[config.mk]
export PLATFORM = asap7
export DESIGN_NAME = cavlc_level_decoder
export DESIGN_NICKNAME = d
export VERILOG_FILES = /design/src/rtl/cavlc_pkg.sv /design/src/rtl/cavlc_lzc16.sv /design/src/rtl/cavlc_level_decoder.sv
export SDC_FILE = /design/constraint.sdc
export NUM_CORES = 1
export LEC_CHECK = 0
export ABC_AREA = 1
export BUFFER_PORTS_ARGS = -buffer_cell BUFx2_ASAP7_75t_R
export CORE_AREA = 2 2 19.3 19.5
export CORNER = BC
export CTS_CLUSTER_DIAMETER = 25
export CTS_CLUSTER_SIZE = 40
export DETAILED_ROUTE_END_ITERATION = 7
export DIE_AREA = 0 0 21.3 21.5
export GPL_TIMING_DRIVEN = 0
export PLACE_DENSITY = 0.82
export SLEW_MARGIN = 20
export SYNTH_ARGS = -nofsm -noshare
export SYNTH_HDL_FRONTEND = slang
export SYNTH_SLANG_ARGS = --single-unit
[constraint.sdc]
# times in ps, capacitances in fF
create_clock -name clk_i -period 815 [get_ports clk_i]
set_input_delay 81.5 -clock clk_i [delete_from_list [all_inputs] [get_ports clk_i]]
set_output_delay 81.5 -clock clk_i [all_outputs]
set_load 1 [all_outputs]
[src/rtl/cavlc_pkg.sv]
// Shared state encoding and constants for the CAVLC level decoding stage.
package cavlc_pkg;

  localparam int LEVEL_W         = 16;
  localparam int MAX_SUFFIX_LEN  = 6;
  localparam int PREFIX_ESC      = 15;
  localparam int PREFIX14_SUFFIX = 4;
  localparam int ESC_SUFFIX      = 12;

  typedef enum logic [1:0] {
    ST_IDLE  = 2'd0,
    ST_T1S   = 2'd1,
    ST_LEVEL = 2'd2,
    ST_FIN   = 2'd3
  } state_e;

endpackage

[src/rtl/cavlc_lzc16.sv]
// 16-bit leading-zero counter; count is 16 and zero_o is set when no bit is set.
module cavlc_lzc16 (
  input  logic [15:0] data_i,
  output logic [4:0]  count_o,
  output logic        zero_o
);

  // Scanning upward lets the highest set bit overwrite lower ones.
  always_comb begin
    count_o = 5'd16;
    for (int i = 0; i < 16; i++) begin
      if (data_i[i]) count_o = 5'(15 - i);
    end
  end

  assign zero_o = (data_i == 16'd0);

endmodule

[src/rtl/cavlc_level_decoder.sv]
// CAVLC level decoder: parses trailing-one signs and level_prefix/level_suffix
// codes from an MSB-first bit window, one signed level per cycle.
// Handshake: bit_shift_en_o is combinational; when high, upstream advances its
// window by bit_shift_o bits at the next clock edge. It only rises with bit_valid_i.
module cavlc_level_decoder
  import cavlc_pkg::*;
(
  input  logic               clk_i,
  input  logic               rst_i,
  input  logic               start_i,
  input  logic [4:0]         total_coeff_i,
  input  logic [1:0]         trailing_ones_i,
  input  logic [31:0]        bit_win_i,
  input  logic               bit_valid_i,
  output logic               bit_shift_en_o,
  output logic [5:0]         bit_shift_o,
  output logic               level_valid_o,
  output logic [3:0]         level_idx_o,
  output logic [LEVEL_W-1:0] level_o,
  output logic               busy_o,
  output logic               done_o,
  output logic               error_o,
  output state_e             state_o
);

  state_e             state_q, state_d;
  logic [4:0]         tc_q, tc_d;
  logic [1:0]         t1_q, t1_d;
  logic [3:0]         sl_q, sl_d;
  logic [4:0]         idx_q, idx_d;
  logic               level_valid_q, level_valid_d;
  logic [3:0]         level_idx_q, level_idx_d;
  logic [LEVEL_W-1:0] level_q, level_d;
  logic               done_q, done_d;
  logic               error_q, error_d;

  logic [4:0]         prefix;
  logic               prefix_none;
  logic [3:0]         suffix_size;
  logic [11:0]        suffix_win;
  logic [11:0]        suffix;
  logic [15:0]        level_code;
  logic [15:0]        level_mag;
  logic [LEVEL_W-1:0] level_signed;
  logic [3:0]         sl_base;
  logic [15:0]        sl_thresh;
  logic [3:0]         sl_next;
  logic [4:0]         idx_inc;

  cavlc_lzc16 u_lzc (
    .data_i  (bit_win_i[31:16]),
    .count_o (prefix),
    .zero_o  (prefix_none)
  );

  always_comb begin
    if (prefix == 5'(PREFIX_ESC)) begin
      suffix_size = 4'(ESC_SUFFIX);
    end else if (prefix == 5'(PREFIX_ESC - 1) && sl_q == 4'd0) begin
      suffix_size = 4'(PREFIX14_SUFFIX);
    end else begin
      suffix_size = sl_q;
    end
  end

  // Window bit 30-prefix is the first suffix bit; zero padding covers the tail.
  assign suffix_win = 12'({bit_win_i, 12'd0} >> (6'd31 - 6'(prefix)));
  assign suffix     = suffix_win >> (4'(ESC_SUFFIX) - suffix_size);

  always_comb begin
    level_code = (16'(prefix) << sl_q) + 16'(suffix);
    if (prefix == 5'(PREFIX_ESC) && sl_q == 4'd0) level_code = level_code + 16'd15;
    if (idx_q == 5'(t1_q) && t1_q != 2'd3) level_code = level_code + 16'd2;
  end

  // Even codes are positive, odd codes negative; both magnitudes equal (code+2)>>1.
  assign level_mag    = (level_code + 16'd2) >> 1;
  assign level_signed = level_code[0] ? LEVEL_W'(0) - LEVEL_W'(level_mag) : LEVEL_W'(level_mag);

  assign sl_base   = (sl_q == 4'd0) ? 4'd1 : sl_q;
  assign sl_thresh = 16'd3 << (sl_base - 4'd1);
  assign sl_next   = (level_mag > sl_thresh && sl_base < 4'(MAX_SUFFIX_LEN)) ?
                     sl_base + 4'd1 : sl_base;
  assign idx_inc   = idx_q + 5'd1;

  always_comb begin
    state_d        = state_q;
    tc_d           = tc_q;
    t1_d           = t1_q;
    sl_d           = sl_q;
    idx_d          = idx_q;
    level_valid_d  = 1'b0;
    level_idx_d    = level_idx_q;
    level_d        = level_q;
    done_d         = 1'b0;
    error_d        = 1'b0;
    bit_shift_en_o = 1'b0;
    bit_shift_o    = 6'd0;

    unique case (state_q)
      ST_IDLE: begin
        if (start_i) begin
          tc_d  = total_coeff_i;
          t1_d  = trailing_ones_i;
          sl_d  = (total_coeff_i > 5'd10 && trailing_ones_i != 2'd3) ? 4'd1 : 4'd0;
          idx_d = 5'd0;
          if (total_coeff_i == 5'd0)        state_d = ST_FIN;
          else if (trailing_ones_i != 2'd0) state_d = ST_T1S;
          else                              state_d = ST_LEVEL;
        end
      end
      ST_T1S: begin
        if (bit_valid_i) begin
          bit_shift_en_o = 1'b1;
          bit_shift_o    = 6'd1;
          level_valid_d  = 1'b1;
          level_idx_d    = idx_q[3:0];
          level_d        = bit_win_i[31] ? '1 : LEVEL_W'(1);
          idx_d          = idx_inc;
          if (idx_inc == 5'(t1_q)) state_d = (idx_inc == tc_q) ? ST_FIN : ST_LEVEL;
        end
      end
      ST_LEVEL: begin
        if (bit_valid_i) begin
          if (prefix_none) begin
            error_d = 1'b1;
            state_d = ST_IDLE;
          end else begin
            bit_shift_en_o = 1'b1;
            bit_shift_o    = 6'(prefix) + 6'd1 + 6'(suffix_size);
            level_valid_d  = 1'b1;
            level_idx_d    = idx_q[3:0];
            level_d        = level_signed;
            sl_d           = sl_next;
            idx_d          = idx_inc;
            if (idx_inc == tc_q) state_d = ST_FIN;
          end
        end
      end
      ST_FIN: begin
        done_d  = 1'b1;
        state_d = ST_IDLE;
      end
      default: state_d = ST_IDLE;
    endcase
  end

  always_ff @(posedge clk_i or posedge rst_i) begin
    if (rst_i) begin
      state_q       <= ST_IDLE;
      tc_q          <= 5'd0;
      t1_q          <= 2'd0;
      sl_q          <= 4'd0;
      idx_q         <= 5'd0;
      level_valid_q <= 1'b0;
      level_idx_q   <= 4'd0;
      level_q       <= '0;
      done_q        <= 1'b0;
      error_q       <= 1'b0;
    end else begin
      state_q       <= state_d;
      tc_q          <= tc_d;
      t1_q          <= t1_d;
      sl_q          <= sl_d;
      idx_q         <= idx_d;
      level_valid_q <= level_valid_d;
      level_idx_q   <= level_idx_d;
      level_q       <= level_d;
      done_q        <= done_d;
      error_q       <= error_d;
    end
  end

  assign level_valid_o = level_valid_q;
  assign level_idx_o   = level_idx_q;
  assign level_o       = level_q;
  assign done_o        = done_q;
  assign error_o       = error_q;
  assign busy_o        = (state_q != ST_IDLE);
  assign state_o       = state_q;

endmodule
## Yosys cells after proc, flatten, opt, wreduce, memory -nomap -nowiden

Cells that the tools add are included.

| storage, ports and cells | value |
|---|---|
| register bits after elaboration | 41 |
| bits of input ports | 43 |
| output and inout port bits | 33 |
| logic and storage cells | 128 |

| operators by class | value |
|---|---|
| add/sub/neg operators | 12 |
| magnitude comparators | 3 |
| equality and inequality tests | 16 |
| shift operators | 4 |
| mux-type cells | 64 |
| reductions and logical operators | 19 |

Operators by type and width:

| cell | count |
|---|---|
| 16-bit two-way mux | 7 |
| 5-bit two-way mux | 20 |
| 44-bit by 6-bit right shift with 12-bit output | 1 |
| 4-bit two-way mux | 10 |
| 16-bit by 2-bit adder with 16-bit output, second input constant | 2 |
| 16-bit one-hot mux with 2 select lines | 1 |
| 16-bit by 12-bit adder with 16-bit output | 1 |
| 16-bit by 4-bit adder with 16-bit output, second input constant | 1 |
| 15-bit by 16-bit > comparator with 1-bit output | 1 |
| 16-bit logical NOT | 1 |
| 2-bit two-way mux | 8 |
| 4-bit one-hot mux with 2 select lines | 2 |
| 2-bit by 4-bit left shift with 16-bit output, first input constant | 1 |
| 5-bit by 4-bit left shift with 16-bit output | 1 |
| 1-bit by 15-bit subtractor with 16-bit output, first input constant | 1 |
| 5-bit one-hot mux with 3 select lines | 1 |
| 2-bit inequality test, second input constant | 7 |
| 6-bit two-way mux | 2 |
| 6-bit one-hot mux with 2 select lines | 1 |
| 12-bit by 4-bit right shift with 12-bit output | 1 |
| 5-bit by 2-bit equality test with 1-bit output | 2 |
| 5-bit by 4-bit equality test with 1-bit output, second input constant | 2 |
| 1-bit two-way mux | 10 |
| 5-bit AND reduction | 2 |
| other kinds (23) | 32 |

## Logic depth before layout (Yosys ltp)

Gate-level depths: netlist of run 1.

| logic depth | value |
|---|---|
| depth in word-level cells | 34 |
| gate-level depth with buffers | 47 |
| depth with buffers taken out | 46 |

## Hierarchy

A second synthesis of run 1 with hierarchy kept.

| unflattened totals | value |
|---|---|
| cells, all modules | 1548 |
| area, all modules | 166.168 um^2 |

Modules (own cells, without submodules):

| module | instances | cells each | area each (um^2) | seq. area each (um^2) |
|---|---|---|---|---|
| cavlc_level_decoder | 1 | 1508 | 162.698 | 15.542 |
| cavlc_lzc16 | 1 | 40 | 3.470 | 0.000 |

## Worst setup path before layout of run 1

No wires, ideal clock.

| path | value |
|---|---|
| path kind | input port to flip-flop |
| from | in bit_win_i[23] |
| to | reg sl_q[2] |
| library setup time | 14.7 ps |
| arrival time | 792.2 ps |
| required time | 800.3 ps |
| path slack | 8.1 ps |
| cell stages on the path | 41 |
| path buffers | 2 |
| cell sequence | BUFx2 INVx1 AOI21x1 OAI21x1 AOI21x1 OAI21x1 BUFx6f NAND2x1 AOI21x1 NOR2x1 NAND2x1 AOI21x1 OAI21x1 AOI21x1 OAI21x1 NOR2x1 INVx2 AOI21x1 (+5 left out) XOR2x2 NOR2x1 NAND2x2 NOR2x2 XOR2x2 XOR2x2 INVx1 NOR3x2 NAND3x1 NAND2x1 XOR2x2 OAI21x1 NOR2x1 AOI21x1 NAND2x2 NAND2x2 NOR2x1 OA21x2 |

| on the way | value |
|---|---|
| cells in the longest elaborated chain, start to end | 27 |

RTL lines:

| what | RTL line | text |
|---|---|---|
| start: declaration | cavlc_level_decoder.sv:13 | `input logic [31:0] bit_win_i,` |
| parallel branches: the longest is 27 deep, another holds 5-bit by 5-bit subtractor with 6-bit output | -- |  |
| end signal: assignment | cavlc_level_decoder.sv:164 | `sl_q <= sl_d;` |
| end: declaration | cavlc_level_decoder.sv:29 | `logic [3:0] sl_q, sl_d;` |

Several ways; the timed one is not identified. The select of a mux whose other input is x is not followed.
A chain may end at the register's enable or synchronous reset.

## Worst setup path in the final report of run 1

| path | value |
|---|---|
| from | in bit_win_i[17] |
| to | reg sl_q[1] |

| on the way | value |
|---|---|
| cells in the longest elaborated chain, start to end | 33 |

RTL lines:

| what |
|---|
| parallel branches: the longest is 33 deep, another holds 5-bit two-way mux |

Several ways; the timed one is not identified. The select of a mux whose other input is x is not followed.

==> results of run 1 <==
[metal layers]
layer | part of all wire [%] | wire [µm] | global-route usage (%) | up-vias
M1 | - | - | - | 4723
M2 | 34 | 1179 | 19.23 | 6461
M3 | 54 | 1849 | 20.04 | 648
M4 | 10 | 356 | 1.750 | 56
M5 | 1.7 | 58 | 0.8869 | 0
M6 | 0 | 0 | 0 | 0
M7 | 0 | 0 | 0 | -
[worst max-delay path: cells and delay by family]
| kind | cells | cell delay, ps |
|---|---|---|
| compound gates | 15 | 193 |
| xor+xnor | 3 | 90 |
| fa+ha+maj | 1 | 25 |
| buf+inv | 8 | 129 |
| simple gates | 17 | 287 |
[report_power, final]
part	total [mW]	leakage, nW	switching, mW	internal, mW
clock network	0.0587	0.902	0.0267	0.0320
logic	0.904	96.9	0.532	0.372
registers	0.148	4.69	0.0269	0.121
total	1.11	103	0.586	0.525
[kinds of logic (layout without fill, tap and decap cells)]
logic type | Yosys count | in the layout | share of synthesized area (%)
fa+ha+maj | 4 | 4 | 0.5066
simple gates | 526 | 526 | 36.49
xor+xnor | 70 | 70 | 7.648
buf+inv | 241 | 372 | 8.999
flops | 41 | 41 | 10.59
other cells | 2 | 42 | 0.05959
compound gates | 467 | 467 | 35.71
[Yosys cell counts (5+ instances only)]
library cell and instances:
AND2x2 49, AND3x1 32, AO21x1 88, AO22x1 7, AOI21x1 159, AOI22x1 17
BUFx2 37, BUFx3 10, BUFx6f 5, DFFASRHQNx1 41, INVx1 165, INVx2 16
NAND2x1 179, NAND2x2 20, NAND3x1 40, NAND3x2 7, NOR2x1 163, NOR3x1 17
OA211x2 5, OA21x2 27, OAI21x1 153, XNOR2x2 15, XOR2x2 55
[through the flow]
step	utilization, %	cell area [µm²]	TNS [ps]	total power, mW	hold WS [ps]
2_1_floorplan	-	148.5	0	0.8929	38.15
3_3_place_gp	52.92	157.5	-194.8	0.9987	39.61
3_5_place_dp	52.92	157.5	-237.1	1.009	39.96
4_1_cts	53.71	159.9	0	1.072	40.13
5_1_grt	55.16	164.2	-7.632	1.154	40.43
6_report	55.16	164.2	0	1.111	39.91
[registers in the layout, indices dropped and copies added (netlist names)]
| name | cells |
|---|---|
| t1_q | 2 |
| tc_q | 5 |
| level_valid_o | 1 |
| sl_q | 4 |
| level_idx_o | 4 |
| idx_q | 5 |
| level_o | 16 |
| done_o | 1 |
| state_o | 2 |
| error_o | 1 |
[timing repair]
item,in CTS,in global routing
gates resized for setup,7,17
endpoints found under the setup margin,3,3
pin swaps,6,36
cloned,0,0
setup buffers,10,39
endpoints found under the hold margin,0,0
[layout make-up]
| cell class | count | share of cell area (%) |
|---|---|---|
| multi-input combinational | 1067 | 72.03 |
| sequential | 41 | 9.465 |
| timing repair buffer | 123 | 6.198 |
| inverter | 185 | 5.221 |
| buffer | 56 | 3.046 |
| tap | 128 | 2.273 |
| tie | 42 | 1.119 |
| clock buffer | 7 | 0.5949 |
| clock inverter | 1 | 0.05328 |
[final timing paths]
check	cells after the start	start	slack [ps]	endpoint
max	44	bit_win_i[17]	23	sl_q[1]
min	1	level_o[1]	40	level_o[1]
max reg2reg	37	sl_q[1]	116	sl_q[2]
min reg2reg	1	level_o[1]	40	level_o[1]
max in group asynchronous	3	rst_i	711	tc_q[3]
min in group asynchronous	2	rst_i	49	level_o[14]
==> reports/metrics.cfg, run 1 <==
[place]
place_congestion = 0.6145
placedCellCount = 1591
post-place-ws_ps = -76.35
dp_hpwl_um = 2927
portBuffers = 72

[detailed_routing]
ant_nets = 0
drc = 0
vias = 11890
vias_per_cell = 7.205
drt_iter0_markers = 158
finalWirelength_um = 3443
dr.pass1.iters = 4
wl_per_cell_um = 2.087

[run_status]
outcome = finished, final reports clean

[job]
maxCapViolCount = 0

[synth]
ys_seq_elements = 41
synthCells = 1351
synth.distinct_cells = 46
ys_async_sr_fraction_pct = 100.0
synth_warnings = 1
synth-main-ff-cell = DFFASRHQNx1
synth_top_cell_area_share_pct = 12.63
synth_top_cell_by_area = AOI21x1
synth-seq-area-share_pct = 10.59
netlist_top_cells_area = AOI21x1, OAI21x1, NAND2x1
avgSynthCellArea_um2 = 0.1087
netlist_area_um2 = 146.8

[setup_path]
cpPeakStageDelay_ps = 35
cp_slowest_cell = XOR2x2
cp.arrival_ps = 821
end_kind = register
cp_max_fo = 10
start_kind = primary input
cp.required_ps = 844
critPathKind = primary input to register

[timing]
fmax_ghz = 1.262
worst_pin_slew_ps = 74.75
period_needed_ps = 792.3
hold_viol_final = 0
slew_violations = 0
setup_viol = 0
finClkSkew_ps = 2.766
post-route-period-util_pct = 97.21
setup_slack_ps = 22.73
relSlewSlack_pct = 76.64

[grt]
grt_max_degree = 42
track_usage_pct = 8.786
grt_pass1_wl_um = 5388
overflow = 0
first_global_vias = 10790

[layout]
drive_gt1_share_pct = 26.74
syn_to_final_growth_pct = 11.86
register_area_um2 = 15.54
multiInputGateArea_um2 = 118.3
layout_common_cells = NAND2x1, NOR2x1, INVx1
mostFrequentLayoutCell = NAND2x1
nNetsFinal = 1567
final_cells = 1650
fillerInstances = 1478
antenna_cells = 0

[cts]
htreeDepth = 2
cts_buffers = 5
cts_tree = done
cts_buffer_depth = 2
cts-hold-fix-buffers = 0
clock_sinks = 41
clk_pin_slew_ps = 19
insertion_delay_ps = 43
cts_root_buf = BUFx4

[floorplan]
io_pins = 76
dieHeight_um = 21.50
fp.coreArea_um2 = 297.7
start_util_pct = 49.31
die_area_um2 = 458.0
dieWidth_um = 21.30
fp-row-count = 64

[pwr]
peakVddDrop_uv = 2341
p_leak_nw = 102.5
power_density_nw_per_um2 = 6764

[hold_path]
hold_class = register to register

Note: power is estimated with default switching activity, not from simulation.
==> inputs of run 2 (changes only) <==
BUFFER_PORTS_ARGS = unset   (was -buffer_cell BUFx2_ASAP7_75t_R)
DONT_BUFFER_PORTS = 1   (was unset)
PLACE_DENSITY = 0.79   (was 0.82)
==> reports/metrics.cfg, run 2 (synthesized netlist as in run 1, its figures left out) <==
[run_status]
outcome = finished, final reports clean

[pwr]
switching_share_pct = 54.80
pwr-share-seq_pct = 14.2
p_comb_share_pct = 81.5
peakVddDrop_uv = 2202
internal_power_mw = 0.4684
p_leak_nw = 96.14
power_density_nw_per_um2 = 6642
p_switching_mw = 0.5681
p_clk_share_pct = 4.3

[place]
portBuffers = 0
dp_hpwl_um = 2885
place_congestion = 0.6206

[layout]
largest_reg_flops = 16
nNetsFinal = 1469
fillerInstances = 1535
drive_gt1_share_pct = 21.49
antenna_cells = 0
mostFrequentLayoutCell = NAND2x1
layout_common_cells = NAND2x1, NOR2x1, INVx1
utilization_pct = 52.43
syn_to_final_growth_pct = 6.327

[floorplan]
io_pins = 76
fp-row-count = 64
fp.coreArea_um2 = 297.7
dieWidth_um = 21.30
die_area_um2 = 458.0
dieHeight_um = 21.50
start_util_pct = 49.31

[detailed_routing]
ant_nets = 0
vias = 11420
vias_per_cell = 7.359
drc = 0
dr.pass1.iters = 4
wl_per_cell_um = 2.142
finalWirelength_um = 3324
drt_iter0_markers = 164

[timing]
holdWs_ps = 35.35
hold_viol_final = 0
fmax_ghz = 1.265
rsz0062_at_grt = false
slew_violations = 0
post-route-period-util_pct = 96.98
setup_viol = 0
worst_pin_slew_ps = 90.65
finClkSkew_ps = 2.729
period_needed_ps = 790.3
relSlewSlack_pct = 71.67

[setup_path]
start_kind = primary input
end_kind = register
cp_max_fo = 10
cp_slowest_cell = XOR2x2
cpPeakStageDelay_ps = 39
cp.arrival_ps = 819
path_common_cell = OAI21x1
cp.required_ps = 844
critPathKind = primary input to register

[cts]
clk_pin_slew_ps = 18
htreeDepth = 2
cts_buffers = 5
clock_sinks = 41
cts_buffer_depth = 2
cts_tree = done
cts_root_buf = BUFx4
insertion_delay_ps = 43

[hold_path]
hold_class = primary input to register

[grt]
grt_max_degree = 42
track_usage_pct = 8.638
first_global_vias = 10430
overflow = 0
grt_pass1_wl_um = 5255

[job]
maxCapViolCount = 0

-- run 2: per-layer routing --
layer / share of wire, % / wire length (µm) / vias up / track usage (%)
M5: 2.1 / 70 / 2 / 1.063
M1: - / - / 4526 / -
M3: 53 / 1752 / 626 / 19.20
M6: 0 / 0 / 0 / 0
M4: 11 / 374 / 59 / 2.171
M7: 0 / 0 / - / 0
M2: 34 / 1126 / 6208 / 18.91
-- run 2: layout make-up --
type	instances	area [µm²]	area share [%]
sequential	41	15.54	9.958
clock inverter	3	0.2479	0.1588
multi-input combinational	1067	118.2	75.73
tap	128	3.732	2.391
timing repair buffer	25	2.449	1.569
clock buffer	5	0.5103	0.3269
tie	42	1.837	1.177
inverter	185	8.529	5.465
buffer	56	5.030	3.223
-- run 2: repair_timing --
action,in CTS,in global routing
setup buffers,3,20
hold buffers,0,0
endpoints found under the hold margin,0,0
gates resized for setup,0,20
pin swaps,1,12
endpoints found under the setup margin,3,3
-- run 2: path summary, 6_finish.rpt --
kind                                     from          end  slack, ps  cells after the start
worst max-delay path            bit_win_i[20]      sl_q[1]         25                     42
worst min-delay path              bit_valid_i      error_o         35                      1
worst max register to register        sl_q[0]      sl_q[1]         99                     36
worst min register to register     level_o[8]   level_o[8]         40                      1
max in group asynchronous               rst_i   state_o[1]        694                      3
min in group asynchronous               rst_i  level_o[12]         41                      1
-- run 2: power groups by stage --
| stage | clock network, mW | logic, mW | registers [mW] |
|---|---|---|---|
| 3_5_place_dp | 0 | 0.826 | 0.150 |
| 4_1_cts | 0.0453 | 0.828 | 0.148 |
| 5_1_grt | 0.0477 | 0.883 | 0.149 |
| 3_3_place_gp | 0 | 0.817 | 0.149 |
| 2_1_floorplan | 0 | 0.747 | 0.146 |
| 6_report | 0.0447 | 0.845 | 0.147 |
-- run 2: metrics by stage --
stage	worst slack (ps)	power (mW)	area, µm²	setup TNS [ps]	cells
after floorplan	8.118	0.8929	148.5	0	1391
after global placement	-49.23	0.9667	152.3	-141.8	1519
after detailed placement	-59.17	0.9762	152.3	-172.0	1519
after CTS	4.551	1.021	153.4	0	1530
after global routing	0.8830	1.080	156.1	0	1552
final	24.65	1.037	156.1	0	1552
-- run 2: critical path, delay by kind of cell --
kind,cells,cell delay (ps)
xor+xnor,4,129
buf+inv,6,102
compound gates,17,243
fa+ha+maj,1,28
simple gates,14,221
==> inputs of run 3 (changes only) <==
--- a/config.mk
+++ b/config.mk
@@ -8,2 +8,3 @@
 export ABC_AREA = 1
+export BUFFER_PORTS_ARGS = -buffer_cell BUFx2_ASAP7_75t_R
 export CORE_AREA = 2 2 19.3 19.5
@@ -14,5 +15,4 @@
 export DIE_AREA = 0 0 21.3 21.5
-export DONT_BUFFER_PORTS = 1
 export GPL_TIMING_DRIVEN = 0
-export PLACE_DENSITY = 0.79
+export PLACE_DENSITY = 0.82
 export SLEW_MARGIN = 20
==> constraint.sdc (replaced) <==
# times in ps, capacitances in fF
create_clock -name clk_i -period 815 [get_ports clk_i]
set_input_delay 40.75 -clock clk_i [delete_from_list [all_inputs] [get_ports clk_i]]
set_output_delay 40.75 -clock clk_i [all_outputs]
set_load 1 [all_outputs]
==> reports/metrics.cfg, run 3 (synthesized netlist as in run 1, its figures left out) <==
[setup_path]
cp_slowest_cell = XOR2x2
start_kind = primary input
cpPeakStageDelay_ps = 42
cp.arrival_ps = 820
cp-startpoint = bit_win_i[17]
cp_max_fo = 10
path_delay_family = simple AND/OR/NAND/NOR gates
r2r_start = sl_q[0]
cp.required_ps = 844
reg2reg_slack_ps = 75
critPathKind = primary input to register
path_common_cell = OAI21x1
end_kind = register
cp.buffers_inverters = 6

[place]
dp_hpwl_um = 2927
place_congestion = 0.6145
placedCellCount = 1591
post-place-ws_ps = -35.60
portBuffers = 72

[pwr]
p_leak_nw = 96.58
peakVddDrop_uv = 2362
power_density_nw_per_um2 = 6702

[detailed_routing]
drc = 0
wl_per_cell_um = 2.072
vias = 11680
dr.pass1.iters = 4
ant_nets = 0
finalWirelength_um = 3326
drt_iter0_markers = 160
vias_per_cell = 7.279

[run_status]
outcome = finished, final reports clean

[floorplan]
fp-row-count = 64
die_area_um2 = 458.0
io_pins = 76
dieHeight_um = 21.50
start_util_pct = 49.31
dieWidth_um = 21.30
fp.coreArea_um2 = 297.7

[layout]
layout_common_cells = NAND2x1, INVx1, NOR2x1
nNetsFinal = 1522
fillerInstances = 1518
syn_to_final_growth_pct = 8.691
mostFrequentLayoutCell = NAND2x1
largest_reg_flops = 16
drive_gt1_share_pct = 23.97
final_cells = 1605
antenna_cells = 0

[timing]
setup_slack_ps = 23.62
worst_pin_slew_ps = 74.82
post-route-period-util_pct = 97.10
setup_viol = 0
fmax_ghz = 1.264
period_needed_ps = 791.4
relSlewSlack_pct = 76.62
finClkSkew_ps = 2.871
hold_viol_final = 0
slew_violations = 0

[grt]
grt.m3_usage_pct = 19.76
top_usage_layer = M3
grt.m4_usage_pct = 1.818
grt_pass1_wl_um = 5342
grt_max_degree = 42
overflow = 0
grt_use_m2_pct = 19.09
first_global_vias = 10730
track_usage_pct = 8.705

[cts]
cts_tree = done
clock_sinks = 41
insertion_delay_ps = 43
cts-hold-fix-buffers = 0
htreeDepth = 2
cts_root_buf = BUFx4
cts_buffers = 5
cts_buffer_depth = 2
clk_pin_slew_ps = 20

[hold_path]
hold_class = primary input to async pin

[job]
maxCapViolCount = 0

[run 3: timing repair]
action | 4_1_cts | 5_1_grt
setup endpoints to repair | 0 | 3
setup buffers | 0 | 4
gates resized for setup | 0 | 2
[run 3: final cells by class]
| cell class | count | area (µm²) | share of cell area [%] |
|---|---|---|---|
| Multi-Input combinational cell | 1067 | 118.1 | 74.01 |
| Sequential cell | 41 | 15.54 | 9.741 |
| Inverter | 185 | 8.486 | 5.318 |
| Timing Repair Buffer | 78 | 6.065 | 3.802 |
| Buffer | 56 | 4.739 | 2.970 |
| Tap cell | 128 | 3.732 | 2.339 |
| Tie cell | 42 | 1.837 | 1.151 |
| Clock buffer | 7 | 0.9769 | 0.6123 |
| Clock inverter | 1 | 0.08748 | 0.05483 |
[run 3: layer usage]
metal | part of all wire (%) | wire length (µm)
M2 | 34 | 1147
M3 | 53 | 1752
M4 | 11 | 357
M5 | 2.0 | 66
M6 | 0.060 | 2
M7 | 0 | 0
[run 3: path summary, 6_finish.rpt]
check / end / depth (start not counted)
worst min-delay path: level_o[14] / 2
worst max-delay path: sl_q[1] / 45
max in group asynchronous: tc_q[3] / 3
min in group clk_i: tc_q[0] / 2
worst min register to register: level_o[1] / 1
worst max register to register: sl_q[1] / 37
[run 3: per-stage QoR]
| step | power, mW | utilization (%) | area (µm²) | TNS (ps) | hold slack [ps] |
|---|---|---|---|---|---|
| final | 1.069 | 53.60 | 159.5 | 0 | 8.667 |
| after global routing | 1.114 | 53.60 | 159.5 | -0.05146 | 7.961 |
| after CTS | 1.067 | 53.28 | 158.6 | 0 | 10.52 |
| after detailed placement | 1.009 | 52.92 | 157.5 | -101.2 | 39.96 |
| after global placement | 0.9987 | 52.92 | 157.5 | -71.00 | 39.61 |
| after floorplan | 0.8929 | - | 148.5 | 0 | 38.15 |
[run 3: worst reg2reg max path: cells and delay by family (launching register included)]
kind                     cells  stage delay (ps)
flip-flops                   1               45
AO/OA/AOI/OAI               11              162
buffers and inverters        7              139
XOR/XNOR                     3              108
adder cells (fa/ha/maj)      1               29
AND/OR/NAND/NOR             15              245
[run 3: report_power, final]
group	total (mW)	switching [mW]	leakage, nW	internal [mW]
Sequential	0.148	0.0267	4.69	0.121
Clock	0.0584	0.0264	0.902	0.0320
Combinational	0.863	0.520	91.0	0.343
Total	1.07	0.573	96.6	0.496
